--- src/rtl/instruction_memory_loader_if.sv ---
// Byte-stream input and instruction-memory write bus for the loader.
// The master side is the loader itself; the slave side feeds bytes and observes writes.
interface instruction_memory_loader_if #(
   parameter int unsigned ADDR_WIDTH = 64
);
   logic [7:0]            byteIn;
   logic                  byteValid;
   logic                  byteReady;
   logic                  writeEnable;
   logic [ADDR_WIDTH-1:0] writeAddress;
   logic [31:0]           writeData;

   modport master (
      input  byteIn,
      input  byteValid,
      output byteReady,
      output writeEnable,
      output writeAddress,
      output writeData
   );

   modport slave (
      output byteIn,
      output byteValid,
      input  byteReady,
      input  writeEnable,
      input  writeAddress,
      input  writeData
   );
endinterface

--- src/rtl/instruction_memory_loader.sv ---
// Assembles an MSB-first byte stream into 32-bit words and writes them to consecutive
// instruction-memory word addresses, truncating loads that would run past DEPTH.
module instruction_memory_loader #(
   parameter int unsigned ADDR_WIDTH = 64,
   parameter int unsigned DEPTH      = 1001
) (
   input  logic                             clock,
   input  logic                             resetN,
   input  logic                             start,
   input  logic [ADDR_WIDTH-1:0]            baseAddress,
   input  logic [15:0]                      wordCount,
   instruction_memory_loader_if.master      mem,
   output logic                             busy,
   output logic                             done,
   output logic                             overflow
);

   localparam logic [1:0] StIdle  = 2'd0;
   localparam logic [1:0] StLoad  = 2'd1;
   localparam logic [1:0] StWrite = 2'd2;
   localparam logic [1:0] StDone  = 2'd3;

   localparam logic [ADDR_WIDTH:0] DepthExt = (ADDR_WIDTH + 1)'(DEPTH);

   logic [1:0]            state_q, state_d;
   logic [ADDR_WIDTH-1:0] base_q, base_d;
   logic [15:0]           eff_q, eff_d;
   logic                  ovf_q, ovf_d;
   logic [1:0]            byte_cnt_q, byte_cnt_d;
   logic [15:0]           word_cnt_q, word_cnt_d;
   logic [31:0]           word_q, word_d;
   logic [ADDR_WIDTH-1:0] waddr_q, waddr_d;
   logic [31:0]           wdata_q, wdata_d;

   logic [ADDR_WIDTH:0]   base_ext;
   logic [ADDR_WIDTH:0]   end_ext;
   logic                  trunc;
   logic [15:0]           eff_cnt;

   // One extra bit so base+count cannot wrap before comparing against DEPTH.
   always_comb begin
      base_ext = {1'b0, baseAddress};
      end_ext  = base_ext + (ADDR_WIDTH + 1)'(wordCount);
      trunc    = end_ext > DepthExt;
      if (base_ext >= DepthExt) begin
         eff_cnt = 16'd0;
      end else if (trunc) begin
         eff_cnt = 16'(DepthExt - base_ext);
      end else begin
         eff_cnt = wordCount;
      end
   end

   always_comb begin
      state_d    = state_q;
      base_d     = base_q;
      eff_d      = eff_q;
      ovf_d      = ovf_q;
      byte_cnt_d = byte_cnt_q;
      word_cnt_d = word_cnt_q;
      word_d     = word_q;
      waddr_d    = waddr_q;
      wdata_d    = wdata_q;
      case (state_q)
         StIdle: begin
            if (start) begin
               base_d     = baseAddress;
               eff_d      = eff_cnt;
               ovf_d      = trunc;
               byte_cnt_d = 2'd0;
               word_cnt_d = 16'd0;
               word_d     = 32'd0;
               state_d    = (eff_cnt == 16'd0) ? StDone : StLoad;
            end
         end
         StLoad: begin
            if (mem.byteValid) begin
               word_d     = {word_q[23:0], mem.byteIn};
               byte_cnt_d = byte_cnt_q + 2'd1;
               if (byte_cnt_q == 2'd3) begin
                  // Register the write bus on entry so it is stable for the whole WRITE cycle.
                  waddr_d = base_q + ADDR_WIDTH'(word_cnt_q);
                  wdata_d = {word_q[23:0], mem.byteIn};
                  state_d = StWrite;
               end
            end
         end
         StWrite: begin
            word_cnt_d = word_cnt_q + 16'd1;
            state_d    = (word_cnt_q + 16'd1 == eff_q) ? StDone : StLoad;
         end
         StDone: begin
            state_d = StIdle;
         end
         default: begin
            state_d = StIdle;
         end
      endcase
   end

   always_ff @(posedge clock or negedge resetN) begin
      if (!resetN) begin
         state_q    <= StIdle;
         base_q     <= '0;
         eff_q      <= 16'd0;
         ovf_q      <= 1'b0;
         byte_cnt_q <= 2'd0;
         word_cnt_q <= 16'd0;
         word_q     <= 32'd0;
         waddr_q    <= '0;
         wdata_q    <= 32'd0;
      end else begin
         state_q    <= state_d;
         base_q     <= base_d;
         eff_q      <= eff_d;
         ovf_q      <= ovf_d;
         byte_cnt_q <= byte_cnt_d;
         word_cnt_q <= word_cnt_d;
         word_q     <= word_d;
         waddr_q    <= waddr_d;
         wdata_q    <= wdata_d;
      end
   end

   always_comb begin
      mem.byteReady    = (state_q == StLoad);
      mem.writeEnable  = (state_q == StWrite);
      mem.writeAddress = waddr_q;
      mem.writeData    = wdata_q;
      busy             = (state_q != StIdle);
      done             = (state_q == StDone);
      overflow         = ovf_q;
   end

endmodule

--- src/flat_wrapper.sv ---
// flat-port wrapper written by rule: the top's interface ports become plain ports
module instruction_memory_loader_flat 
#(
   parameter int unsigned ADDR_WIDTH = 64,
   parameter int unsigned DEPTH      = 1001
)
  (clock, resetN, start, baseAddress, wordCount, busy, done, overflow, mem_byteIn, mem_byteValid, mem_byteReady, mem_writeEnable, mem_writeAddress, mem_writeData);
  instruction_memory_loader_if #(.ADDR_WIDTH(ADDR_WIDTH)) mem_i ();
  input  logic clock;
  input  logic resetN;
  input  logic start;
  input  logic [ADDR_WIDTH-1:0] baseAddress;
  input  logic [15:0] wordCount;
  output logic busy;
  output logic done;
  output logic overflow;
  input wire logic [$bits(mem_i.byteIn)-1:0] mem_byteIn;
  input wire logic [$bits(mem_i.byteValid)-1:0] mem_byteValid;
  output wire logic [$bits(mem_i.byteReady)-1:0] mem_byteReady;
  output wire logic [$bits(mem_i.writeEnable)-1:0] mem_writeEnable;
  output wire logic [$bits(mem_i.writeAddress)-1:0] mem_writeAddress;
  output wire logic [$bits(mem_i.writeData)-1:0] mem_writeData;
  assign mem_i.byteIn = mem_byteIn;
  assign mem_i.byteValid = mem_byteValid;
  assign mem_byteReady = mem_i.byteReady;
  assign mem_writeEnable = mem_i.writeEnable;
  assign mem_writeAddress = mem_i.writeAddress;
  assign mem_writeData = mem_i.writeData;
  instruction_memory_loader #(.ADDR_WIDTH(ADDR_WIDTH), .DEPTH(DEPTH)) u_core (.clock(clock), .resetN(resetN), .start(start), .baseAddress(baseAddress), .wordCount(wordCount), .mem(mem_i), .busy(busy), .done(done), .overflow(overflow));
endmodule
--- config.mk ---
export PLATFORM = ihp-sg13g2
export DESIGN_NAME = instruction_memory_loader_flat
export DESIGN_NICKNAME = d
export VERILOG_FILES = /design/src/rtl/instruction_memory_loader_if.sv /design/src/rtl/instruction_memory_loader.sv /design/src/flat_wrapper.sv
export SDC_FILE = /design/constraint.sdc
export NUM_CORES = 1
export LEC_CHECK = 0
export BUFFER_PORTS_ARGS = -buffer_cell sg13g2_buf_2
export CAP_MARGIN = 25
export CORE_MARGIN = 24
export CORE_UTILIZATION = 63
export CTS_BUF_LIST = sg13g2_buf_16
export DETAILED_ROUTE_END_ITERATION = 12
export PLACE_DENSITY = 0.86
export SLEW_MARGIN = 20
export SYNTH_ARGS = -nofsm -noshare
export SYNTH_HDL_FRONTEND = slang
export SYNTH_SLANG_ARGS = --single-unit
--- constraint.sdc ---
create_clock -name clock -period 4.6 [get_ports clock]
set_input_delay 0.23 -clock clock [delete_from_list [all_inputs] [get_ports clock]]
set_output_delay 0.23 -clock clock [all_outputs]
set_load 0.02 [all_outputs]
==> results of run 1 <==
-- kinds of logic (layout without fill, tap and decap cells) --
group	count (synthesis)	count (layout)
AOI/OAI and AO/OA	329	329
xor gates and xnor gates	119	119
buffers and inverters	222	427
DFF	215	215
muxes	85	85
and+or+nand+nor	616	616
-- cells in the final DEF, fill, tap and decap left out, drive strengths merged --
master,instances
o21ai,181
buf,353
nand2b,17
a22oi,45
a21o,29
dfrbpq,215
and3,16
xor2,57
and2,39
or2,25
or3,8
and4,5
mux2,85
a221oi,17
nor2,97
or4,9
inv,74
a21oi,57
xnor2,62
nand3b,8
nand3,70
nand4,51
nor2b,9
nor3,53
nor4,29
nand2,180
-- power by group --
part | total, mW | internal, mW | switching, mW
sequential | 3.97 | 3.54 | 0.422
combinational | 1.71 | 0.733 | 0.973
clock | 1.57 | 1.04 | 0.526
total | 7.24 | 5.32 | 1.92
-- per-stage QoR --
stage / hold WS [ps] / power, mW / instance area, um2 / instances
CTS: 170 / 7.24 / 27200 / 1791
global placement: 271 / 5.57 / 25600 / 1757
floorplan: 278 / 4.96 / 24400 / 1586
global route: 166 / 7.53 / 27200 / 1791
detailed placement: 275 / 5.66 / 25600 / 1757
finish: 187 / 7.24 / 27200 / 1791
-- final timing paths --
path	to	cells after the start	start	slack, ps
max	u_core.eff_q[5]	13	wordCount[6]	1880
min	u_core.word_q[0]	3	mem_byteIn[0]	190
max reg2reg	u_core.state_q[1]	12	u_core.word_cnt_q[0]	1980
min reg2reg	u_core.mem.writeAddress[10]	2	u_core.mem.writeAddress[10]	280
max in group asynchronous	u_core.word_cnt_q[1]	6	resetN	3110
min in group asynchronous	u_core.mem.writeAddress[48]	1	resetN	210
-- routing by layer --
metal	global-route usage	share of wire	vias up
Metal4	0.00418	0.057	11
Metal2	0.281	0.49	5702
Metal1	-	-	6063
Metal5	0.000467	0.0028	-
Metal3	0.188	0.46	556
-- sequential cells by signal, indices dropped and copies added, names as in the netlist --
name	flops
u_core.mem.writeAddress	64
u_core.base_q	64
u_core.mem.writeData	32
u_core.overflow	1
u_core.eff_q	10
u_core.byte_cnt_q	2
u_core.state_q	2
u_core.word_cnt_q	16
u_core.word_q	24
-- critical path: cells and delay by family --
family | cells | cell delay [ps]
AND/OR/NAND/NOR | 6 | 1230
AO/OA/AOI/OAI | 4 | 900
buffers and inverters | 2 | 300
XOR/XNOR | 1 | 180
-- cell type report --
type / instances / area (um2) / share of cell area
clock buffers: 33 / 1500 / 0.0551
clock inverters: 1 / 5.44 / 0.000200
inverters: 73 / 397 / 0.0146
multi-input cells: 1149 / 12000 / 0.444
flip-flops and latches: 215 / 10500 / 0.388
repair buffers: 320 / 2670 / 0.0984
==> results.txt, run 1 <==
- Number of buffers created by CTS: 32
- The area growth from synthesis to layout is 11.3%.
- Startpoint type of the worst setup path: input pin
- Count of vias placed by the detailed router: 12300
- Wirelength per Cell: 30.3 um
- Crit-path most repeated cell: nand4_1
- Of the total synthesized cell area, the portion taken by AND, OR, NAND and NOR gates is 0.226.
- In the finished design, the share of the clock period the worst path needs comes to 0.592.
* Number of antenna violations at the first check in global routing: 0
- The first global-routing pass estimated 81800 um of wire.
* Worst min path class: in2reg
- Peak supply drop: 0.00490 V
* Core area: 37800 um2
* Worst slack at placement: 1710 ps
* Clk sinks: 215
* Fraction of final layout cells with drive strength greater than 1: 0.133
- STA puts the critical path data required time at 4730 ps.
* Critical path capture point type: flop
- IO buf count: 192
- By area the synthesized netlist is led by dfrbpq_1 (43%), o21ai_1 (6.7%), mux2_1 (6.2%).
* Total Nets Final: 1883
- Die Height: 245 um
- The total overflow left after global routing is 0.
- The synthesized netlist contains 35 unique library cells.
- Overall track demand over capacity in global routing: 0.116
* Final ANT Viol Nets: 0
* Slew at the pin with the worst max-slew slack: 412 ps
- When the netlist entered floorplanning its net count stood at 1678.
- Final clock skew: 6.33 ps
* Sequential-to-total area share from yosys stat: 0.432
- The via count of the first global-routing pass was 11800.
* Post-synth top area cell: dfrbpq_1
- Aggregate negative setup slack: 0 ps
* Multiplexer share of the synthesized area: 0.0633
* Most repeated cell in the gate-level netlist after synthesis: dfrbpq_1
* Routed wire length: 54300 um
- Maximum count of clock buffers along a single path: 3
- At the later pin of the worst-skew pair, clock insertion delay measures 250 ps.
- The floorplan has 51 rows.
- Minimum setup slack in the final design: 1880 ps
* Filler cell count: 1674
- The floorplan step defined a die boundary enclosing 59900 um2.
- The HPWL after detailed placement is 43500 um.
- Max Slew Vio Count: 0
- CTS tree: built
- For this run, the share of the core covered by cells in the final layout is 0.717.
* Metal4 Routed Length: 3080 um
- I/O pins: 193
- Number of gates resized after cts: 0
- Post-CTS Repair Setup Buffers: 0
* Cell with the biggest individual delay on the critical path: o21ai_1
- Final number of setup-violating endpoints: 0
* Main combinational cell family by area after synthesis: simple AND/OR/NAND/NOR gates
- Wire length on Metal2: 26400 um
- The die is 245 um wide.
- Clock Tree Root: buf_16
- After synthesis the cells add up to 24400 um2.
- In the synthesized netlist, the number of instances is 1586.
- Number of H-tree levels: 2
- Final Hold Fails: 0
* Top post-synthesis cells by count: dfrbpq_1 (215), o21ai_1 (181), nand2_1 (180)
* Cell chain of the critical path: buf_2, xor2_1, nand3_1, a21oi_1, a221oi_1, o21ai_1, nand4_1, a221oi_1, nand4_1, nor4_2, buf_1, nand4_1, nand3_1
- Synthesized-area fraction occupied by ao, oa, aoi and oai cells: 0.134
- For the worst setup path, the data arrival time is 2850 ps.
* Count of antenna diodes in the layout: 0
* Shortest period the worst path allows: 2720 ps
- Max-cap check violation count: 0
- The run finished with clean final reports.
- Fmax: 0.367 GHz
- Clock-pin slew was measured on the worst setup and hold paths at 20 ps.
- By startpoint and endpoint, the worst setup path is classified as in2reg.
* Total of hold buffers inserted after clock tree synthesis: 0
- Cell Pwr Density: 267 nW/um2
* Via-to-Cell Ratio: 6.89
- In this run the tightest slew margin relative to its limit is 0.836.
* Synth Area per Inst: 15.4 um2
- Synthesis Warnings: 1
- Detailed-route DRC error count: 0
- Placer Congestion: 0.542
* Initial detailed-routing violation count: 989
- Setup repair after global routing left no endpoint under its margin.
- Top cell type's share of synthesized area: 0.432
- In this run the static leakage power is 849 nW.
- Entering global routing, the biggest net connects 9 pins.
* Largest fanout on the critical path: 8
- The most used flip-flop cell after synthesis is dfrbpq_1.
- Routed Metal3 length: 24700 um
- Number of detailed-route iterations in the first pass: 8
* Number of synthesized register bits: 215
- The number of max-fanout violations in the final report is 0.
- Xor/xnor cell area share of the yosys netlist: 0.0708
- Effective utilization at floorplan: 0.644
* Total number of tap cells: 0
- CP max stage delay: 380 ps
Power figures use the tool's default switching activity.
==> inputs of run 2 (changes only) <==
- CORE_UTILIZATION: 63 -> 59
- PLACE_DENSITY: 0.86 -> 0.81
- clock period: 4.6 -> 2.53 ns (I/O delays scaled with it)
==> run 2 against run 1 <==
Cell area rose by 1.4%. Largest power group unchanged. Power rose by 82%. Largest cell class unchanged. Worst setup slack got worse by 1800 ps. Sequential power rose by 81%. Core utilization fell by 4.1 points. Wire length fell by 0.37%. Highest routed layer unchanged. Clock skew fell by 0.62 ps. Clock power rose by 82%. Global-route usage fell by 0.53 points.
==> results.txt, run 2 (synthesis gave the netlist of run 1 again) <==
* Data required, critical path: 2650 ps (was 4730 ps)
- Total number of tap cells: 0 (unchanged)
- The number of I/O pins was 193 (unchanged).
- Floorplan die area: 63200 um2 (was 59900 um2)
- The number of buffer and inverter stages on the critical path came to 4 (was 2).
- The leakage power figure was 992 nW (was 849 nW).
* Worst R2R End: u_core.mem.writeAddress[43] (was u_core.state_q[1])
* Non-filler cells, final: 1834 (was 1791)
- The horizontal die dimension was 251 um (was 245 um).
- The clock tree from TritonCTS was built (unchanged).
* Number of buffers created by CTS: 32 (unchanged)
- The post-detailed-route count of antenna-violating nets was 0 (unchanged).
- IO buf count: 192 (unchanged)
* Wire length on Metal2: 26400 um (about the same)
- The number of remaining DRC errors came to 0 (unchanged).
- The start point of the worst hold path is mem_byteIn[5] (was mem_byteIn[0]).
- The core box area is 40700 um2 (was 37800 um2).
- DP Wirelength: 43900 um (was 43500 um)
* Routed wire length: 54100 um (was 54300 um)
* Die Height: 251 um (was 245 um)
- Static timing analysis puts the maximum clock frequency at 0.411 GHz.
* Count of antenna diodes in the layout: 0 (unchanged)
- Critical path capture point type: flop (unchanged)
- Final number of setup-violating endpoints: 0 (unchanged)
- Cell chain of the critical path: buf_2, or2_1, a221oi_1, a21oi_1, a221oi_1, o21ai_1, buf_1, a21o_1, o21ai_1, nand4_1, nor4_2, buf_2, buf_8, nand4_1, nand3_1 (was buf_2, xor2_1, nand3_1, a21oi_1, a221oi_1, o21ai_1, nand4_1, a221oi_1, nand4_1, nor4_2, buf_1, nand4_1, nand3_1)
- Slew at the pin with the worst max-slew slack: 397 ps (was 412 ps)
* Routed Metal3 length: 24900 um (was 24700 um)
* Remaining max-slew budget at the tightest pin: 0.842 (was 0.836)
* Cell Pwr Density: 478 nW/um2 (was 267 nW/um2)
* Top routing layer used: Metal5 (unchanged)
* Wirelength per Cell: 29.5 um (was 30.3 um)
- Period utilization: 0.961
* Cell with the biggest individual delay on the critical path: a221oi_1 (was o21ai_1)
- Family with the most delay on the worst path: compound AO/OA/AOI/OAI gates (was simple AND/OR/NAND/NOR gates)
- The hold violation count in the final report came to 0 (unchanged).
* Effective utilization at floorplan: 0.600 (was 0.644)
- Outcome: finished, final reports clean (unchanged).
- The detailed-route vias per instance came to 6.62 (was 6.89).
- The global-route wire length before repair came to 82200 um (was 81800 um).
* Startpoint type of the worst setup path: input pin (unchanged)
- Fraction of final layout cells with drive strength greater than 1: 0.135 (was 0.133)
* Final clock skew: 5.71 ps (was 6.33 ps)
- Most frequent cells in the layout: dfrbpq_1 (215), buf_2 (198), o21ai_1 (181) (was dfrbpq_1 (215), buf_2 (192), o21ai_1 (181)).
- Number of placed instances, taps included: 1795 (was 1757)
- The number of maximum-capacitance violations was 0 (unchanged).
- The maximum VDD drop came to 0.00841 V (was 0.00490 V).
* Start-to-end type of the worst setup path: in2reg (unchanged)
- The overall overflow remaining after global route is 0 (unchanged).
- Max Slew Vio Count: 0 (unchanged)
- The depth of the worst register-to-register path is 11 (was 12).
- The path category of the worst min-delay check is in2reg (unchanged).
* Overall track demand over capacity in global routing: 0.111 (was 0.116)
* Final Core Density: 0.677 (was 0.717)
- Clk sinks: 215 (unchanged)
* Site Rows: 53 (was 51)
- The total vias in the final route is 12100 (was 12300).
- Minimum setup slack among reg-to-reg paths: 220 ps (was 1980 ps)
- The total power of the final layout is 13.2 mW (was 7.24 mW).
* Source of the worst register-to-register timing path: u_core.base_q[0] (was u_core.word_cnt_q[0])
* Vias in the first global route: 11900 (was 11800)
- The length of the first detailed-routing pass in iterations is 5 (was 8).
* Clock transition at the registers of the reported paths: 20 ps (about the same)
- Placer Congestion: 0.544 (was 0.542)
- Shortest period the worst path allows: 2430 ps
- The largest incremental delay on the critical path is 370 ps (was 380 ps).
- P&R area growth vs syn: 12.8% (was 11.3%)
- The data arrival time at the worst-slack endpoint is 2560 ps (was 2850 ps).
- Max-fanout violation count: 0 (unchanged)
- The most common cell after layout, fill and taps aside is dfrbpq_1 (unchanged).
- Endpoint, Worst Hold: u_core.mem.writeData[5] (was u_core.word_q[0])
- The Metal4 routed wirelength was 2810 um (was 3080 um).
- The master cell of the clock root buffer is buf_16 (unchanged).
- The number of antenna violations at the first check in global routing was 0 (unchanged).
* Largest net degree at the start of global routing: 9 (unchanged)
- The number of violations reported at the end of detailed-routing iteration 0 was 870 (was 989).
- The clock latency on the worst-skew pair came to 250 ps (about the same).
- The number of cells traversed by the worst hold path came to 2 (was 3).
* Number of H-tree levels: 2 (unchanged)
- Maximum count of clock buffers along a single path: 3 (unchanged)
* Total Nets Final: 1926 (was 1883)
- Largest fanout on the critical path: 8 (unchanged)
[run 2: worst max-delay path by stage]
stage,cells past startpoint,start,slack (ps),endpoint
global route,16,wordCount[2],-10,u_core.eff_q[4]
CTS,11,u_core.base_q[0],110,u_core.mem.writeAddress[63]
floorplan,15,baseAddress[2],440,u_core.eff_q[1]
finish,15,wordCount[2],100,u_core.eff_q[4]
detailed placement,15,wordCount[2],-50,u_core.eff_q[5]
global placement,14,wordCount[2],40,u_core.eff_q[5]
[run 2: worst register-to-register path, delay by kind of cell, from the launching register on]
kind / cells / stage delay [ps]
AND/OR/NAND/NOR: 5 / 1060
flip-flops: 1 / 240
XOR/XNOR: 1 / 160
AO/OA/AOI/OAI: 5 / 720
[run 2: layout make-up]
class                   count  area (um2)
flip-flops and latches    215       10500
clock inverters             1        5.44
repair buffers            363        3030
fillers                  1993       13200
inverters                  73         397
clock buffers              33        1500
multi-input cells        1149       12100
[run 2: power by group]
group	internal [mW]	switching [mW]
combinational	1.35	1.75
sequential	6.44	0.754
clock	1.90	0.959
total	9.69	3.47
[run 2: metal layers]
| metal | track usage | up-vias |
|---|---|---|
| Metal5 | 0 | - |
| Metal4 | 0.00452 | 16 |
| Metal3 | 0.181 | 462 |
| Metal2 | 0.266 | 5519 |
| Metal1 | - | 6146 |
[run 2: metrics by stage]
step / cell area [um2] / setup TNS (ps) / setup slack (ps) / hold slack [ps]
detailed placement: 26000 / -283 / -46.2 / 277
finish: 27500 / 0 / 98.6 / 86.0
CTS: 27500 / 0 / 111 / 52.3
floorplan: 24400 / 0 / 440 / 224
global route: 27500 / -24.2 / -11.9 / 52.4
global placement: 26000 / 0 / 40.6 / 272
[run 2: repair_timing]
| action | CTS | global route |
|---|---|---|
| resized for setup | 0 | 1 |
| endpoints found under the setup margin | 0 | 9 |
| setup buffers | 0 | 5 |
| hold endpoints to repair | 0 | 0 |
| hold buffers | 0 | 0 |
==> inputs of run 3 (changes only) <==
- CORE_UTILIZATION: 59 -> 40
- PLACE_DENSITY: 0.81 -> 0.57
==> run 3 against run 2 <==
Maximum frequency grew 3.6%. Worst setup slack better by 85 ps. Sequential power about the same. Final cell count up 0.44%. First-iteration DRC count decreased by 12%. Clock skew fell by 1.7 ps. Die area grew 38%. Core utilization shrank 21 points. Wire length rose by 5.9%. Clock power hardly changed. Cell area rose by 0.22%. Sequential cell count did not move. Critical path type unchanged. Highest routed layer unchanged.
==> results.txt, run 3 (synthesis gave the netlist of run 1 again) <==
- Outcome: finished, final reports clean (unchanged).
- The highest attainable clock frequency is 0.426 GHz (was 0.411 GHz).
- Hold_ws: 85.2 ps (was 86.0 ps)
* Detailed-route DRC error count: 0 (unchanged)
- The number of diodes added for antenna fixing was 0 (unchanged).
- The number of H-tree levels was 2 (unchanged).
- The clock sink count is 215 (unchanged).
- The average routed wire per standard cell came to 31.1 um (was 29.5 um).
* Filler cell count: 3596 (was 1993)
- The critical path class is in2reg (unchanged).
- The maximum VDD drop came to 0.00574 V (was 0.00841 V).
* Maximum count of clock buffers along a single path: 3 (unchanged)
- The count of input and output buffers came to 192 (unchanged).
* Clock transition at the registers of the reported paths: 20 ps (about the same)
* Final ANT Viol Nets: 0 (unchanged)
* Fraction of final layout cells with drive strength greater than 1: 0.136 (was 0.135)
* First-pass GRT wire length: 85900 um (was 82200 um)
- Count of vias placed by the detailed router: 11900 (was 12100)
* P&R area growth vs syn: 13.1% (was 12.8%)
- The final design utilization was 0.462 (was 0.677).
* Max-fanout violation count: 0 (unchanged)
- The number of violations reported at the end of detailed-routing iteration 0 is 769 (was 870).
* Via-to-Cell Ratio: 6.45 (was 6.62)
- Number of placed instances, taps included: 1808 (was 1795)
* Wire length on Metal2: 28300 um (was 26400 um)
- The max-slew headroom at the worst pin was 0.844 (was 0.842).
* Final Hold Fails: 0 (unchanged)
- Effective utilization at floorplan: 0.409 (was 0.600)
- Vias in the first global route: 12200 (was 11900)
* Non-filler cells, final: 1842 (was 1834)
- Overall die width: 295 um (was 251 um)
- The die area was 87000 um2 (was 63200 um2).
- Setup repair after global routing left no endpoint under its margin.
* Max-cap check violation count: 0 (unchanged)
- Slew at the pin with the worst max-slew slack: 392 ps (was 397 ps)
- Startpoint type of the worst setup path: input pin (unchanged)
* Shortest period the worst path allows: 2350 ps (was 2430 ps)
* Die Height: 295 um (was 251 um)
- Final clock skew: 4.05 ps (was 5.71 ps)
* Max Slew Vio Count: 0 (unchanged)
* Clock Tree Root: buf_16 (unchanged)
* Worst min path class: in2reg (unchanged)
- The clock latency on the worst-skew pair was 250 ps (about the same).
* Largest net degree at the start of global routing: 9 (unchanged)
* Aggregate negative setup slack: 0 ps (unchanged)
- The total routed wirelength is 57300 um (was 54100 um).
- Cell Pwr Density: 476 nW/um2 (was 478 nW/um2)
- The number of antenna violations at the first check in global routing is 0 (unchanged).
- The TritonCTS buffer count was 32 (unchanged).
- Minimum setup slack among reg-to-reg paths: 330 ps (was 220 ps)
- Placer Congestion: 0.535 (was 0.544)
- Data required, critical path: 2660 ps (was 2650 ps)
- Overall track demand over capacity in global routing: 0.0848 (was 0.111)
- The final count of negative-setup-slack endpoints was 0 (unchanged).
* Critical path capture point type: flop (unchanged)
- Number of gates resized after cts: 0 (unchanged)
* DP Wirelength: 47600 um (was 43900 um)
- The data arrival time at the worst-slack endpoint is 2470 ps (was 2560 ps).
- Number of detailed-route iterations in the first pass: 5 (unchanged)
- The most common cell after layout, fill and taps aside is dfrbpq_1 (unchanged).
* Total of hold buffers inserted after clock tree synthesis: 0 (unchanged)
* Most frequent cells in the layout: dfrbpq_1 (215), buf_2 (200), o21ai_1 (181) (was dfrbpq_1 (215), buf_2 (198), o21ai_1 (181))
- Core area: 59700 um2 (was 40700 um2)
- The site row count came to 64 (was 53).
* Metal4 Routed Length: 1380 um (was 2810 um)
- Post-CTS Repair Setup Buffers: 0 (unchanged)
* Total Nets Final: 1934 (was 1926)
* Final global-route overflow total: 0 (unchanged)
* Total number of tap cells: 0 (unchanged)
* I/O pins: 193 (unchanged)
* Leakage power summed over all cells: 2150 nW (was 992 nW)
- The maximum fanout count along the critical path was 8 (unchanged).
* Routed Metal3 length: 27600 um (was 24900 um)
- The clock tree from TritonCTS is built (unchanged).
* Period utilization: 0.927 (was 0.961)
-- run 3: cell count changes in the layout (fill, tap and decap cells not counted) --
cell    before  now
buf_1      162  166
nor3_1      48   49
buf_4        1    4
nor3_2       5    4
buf_2      198  200
buf_8        2    1
-- run 3: worst paths after layout --
kind | start | to | cells past startpoint
worst max-delay path | wordCount[2] | u_core.eff_q[0] | 16
min in group asynchronous | resetN | u_core.base_q[47] | 2
worst min register to register | u_core.mem.writeAddress[55] | u_core.mem.writeAddress[55] | 2
max in group asynchronous | resetN | u_core.word_q[4] | 5
worst min-delay path | mem_byteIn[0] | u_core.mem.writeData[0] | 2
worst max register to register | u_core.base_q[27] | u_core.mem.writeAddress[63] | 11
-- run 3: routing by layer --
metal	share of wire	global-route usage
Metal4	0.024	0.000596
Metal3	0.48	0.148
Metal2	0.49	0.196
Metal5	0.00056	0
-- run 3: metrics by stage --
stage	power (mW)	cell area [um2]	worst slack, ps
final	13.1	27600	183
after global routing	13.8	27600	45.4
after CTS	13.2	27600	264
after detailed placement	10.3	26100	-17.2
after global placement	10.3	26100	-0.664
after floorplan	9.02	24400	440
-- run 3: report_power, final --
part	internal [mW]	switching [mW]	total, mW
Sequential	6.44	0.730	7.17
Combinational	1.35	1.72	3.07
Clock	1.90	0.992	2.89
Total	9.69	3.44	13.1
-- run 3: worst max-delay path, stage by stage --
cell and delay [ps]:
buf_2 90, or2_1 110, a221oi_1 180, a21oi_1 120, a221oi_1 350, buf_1 200
a21o_1 140, buf_1 140, nor4_1 70, o21ai_1 110, nand4_1 170, nor4_2 250
buf_8 140, buf_4 110, nand4_1 110, nand3_1 70
-- run 3: cell type report --
cell class                 count  area (um2)  share of cell area
inverter                      73         397              0.0144
timing repair buffer         371        3100               0.112
sequential                   215       10500               0.382
clock buffer                  33        1500              0.0543
clock inverter                 1        5.44            0.000197
multi-input combinational   1149       12000               0.437
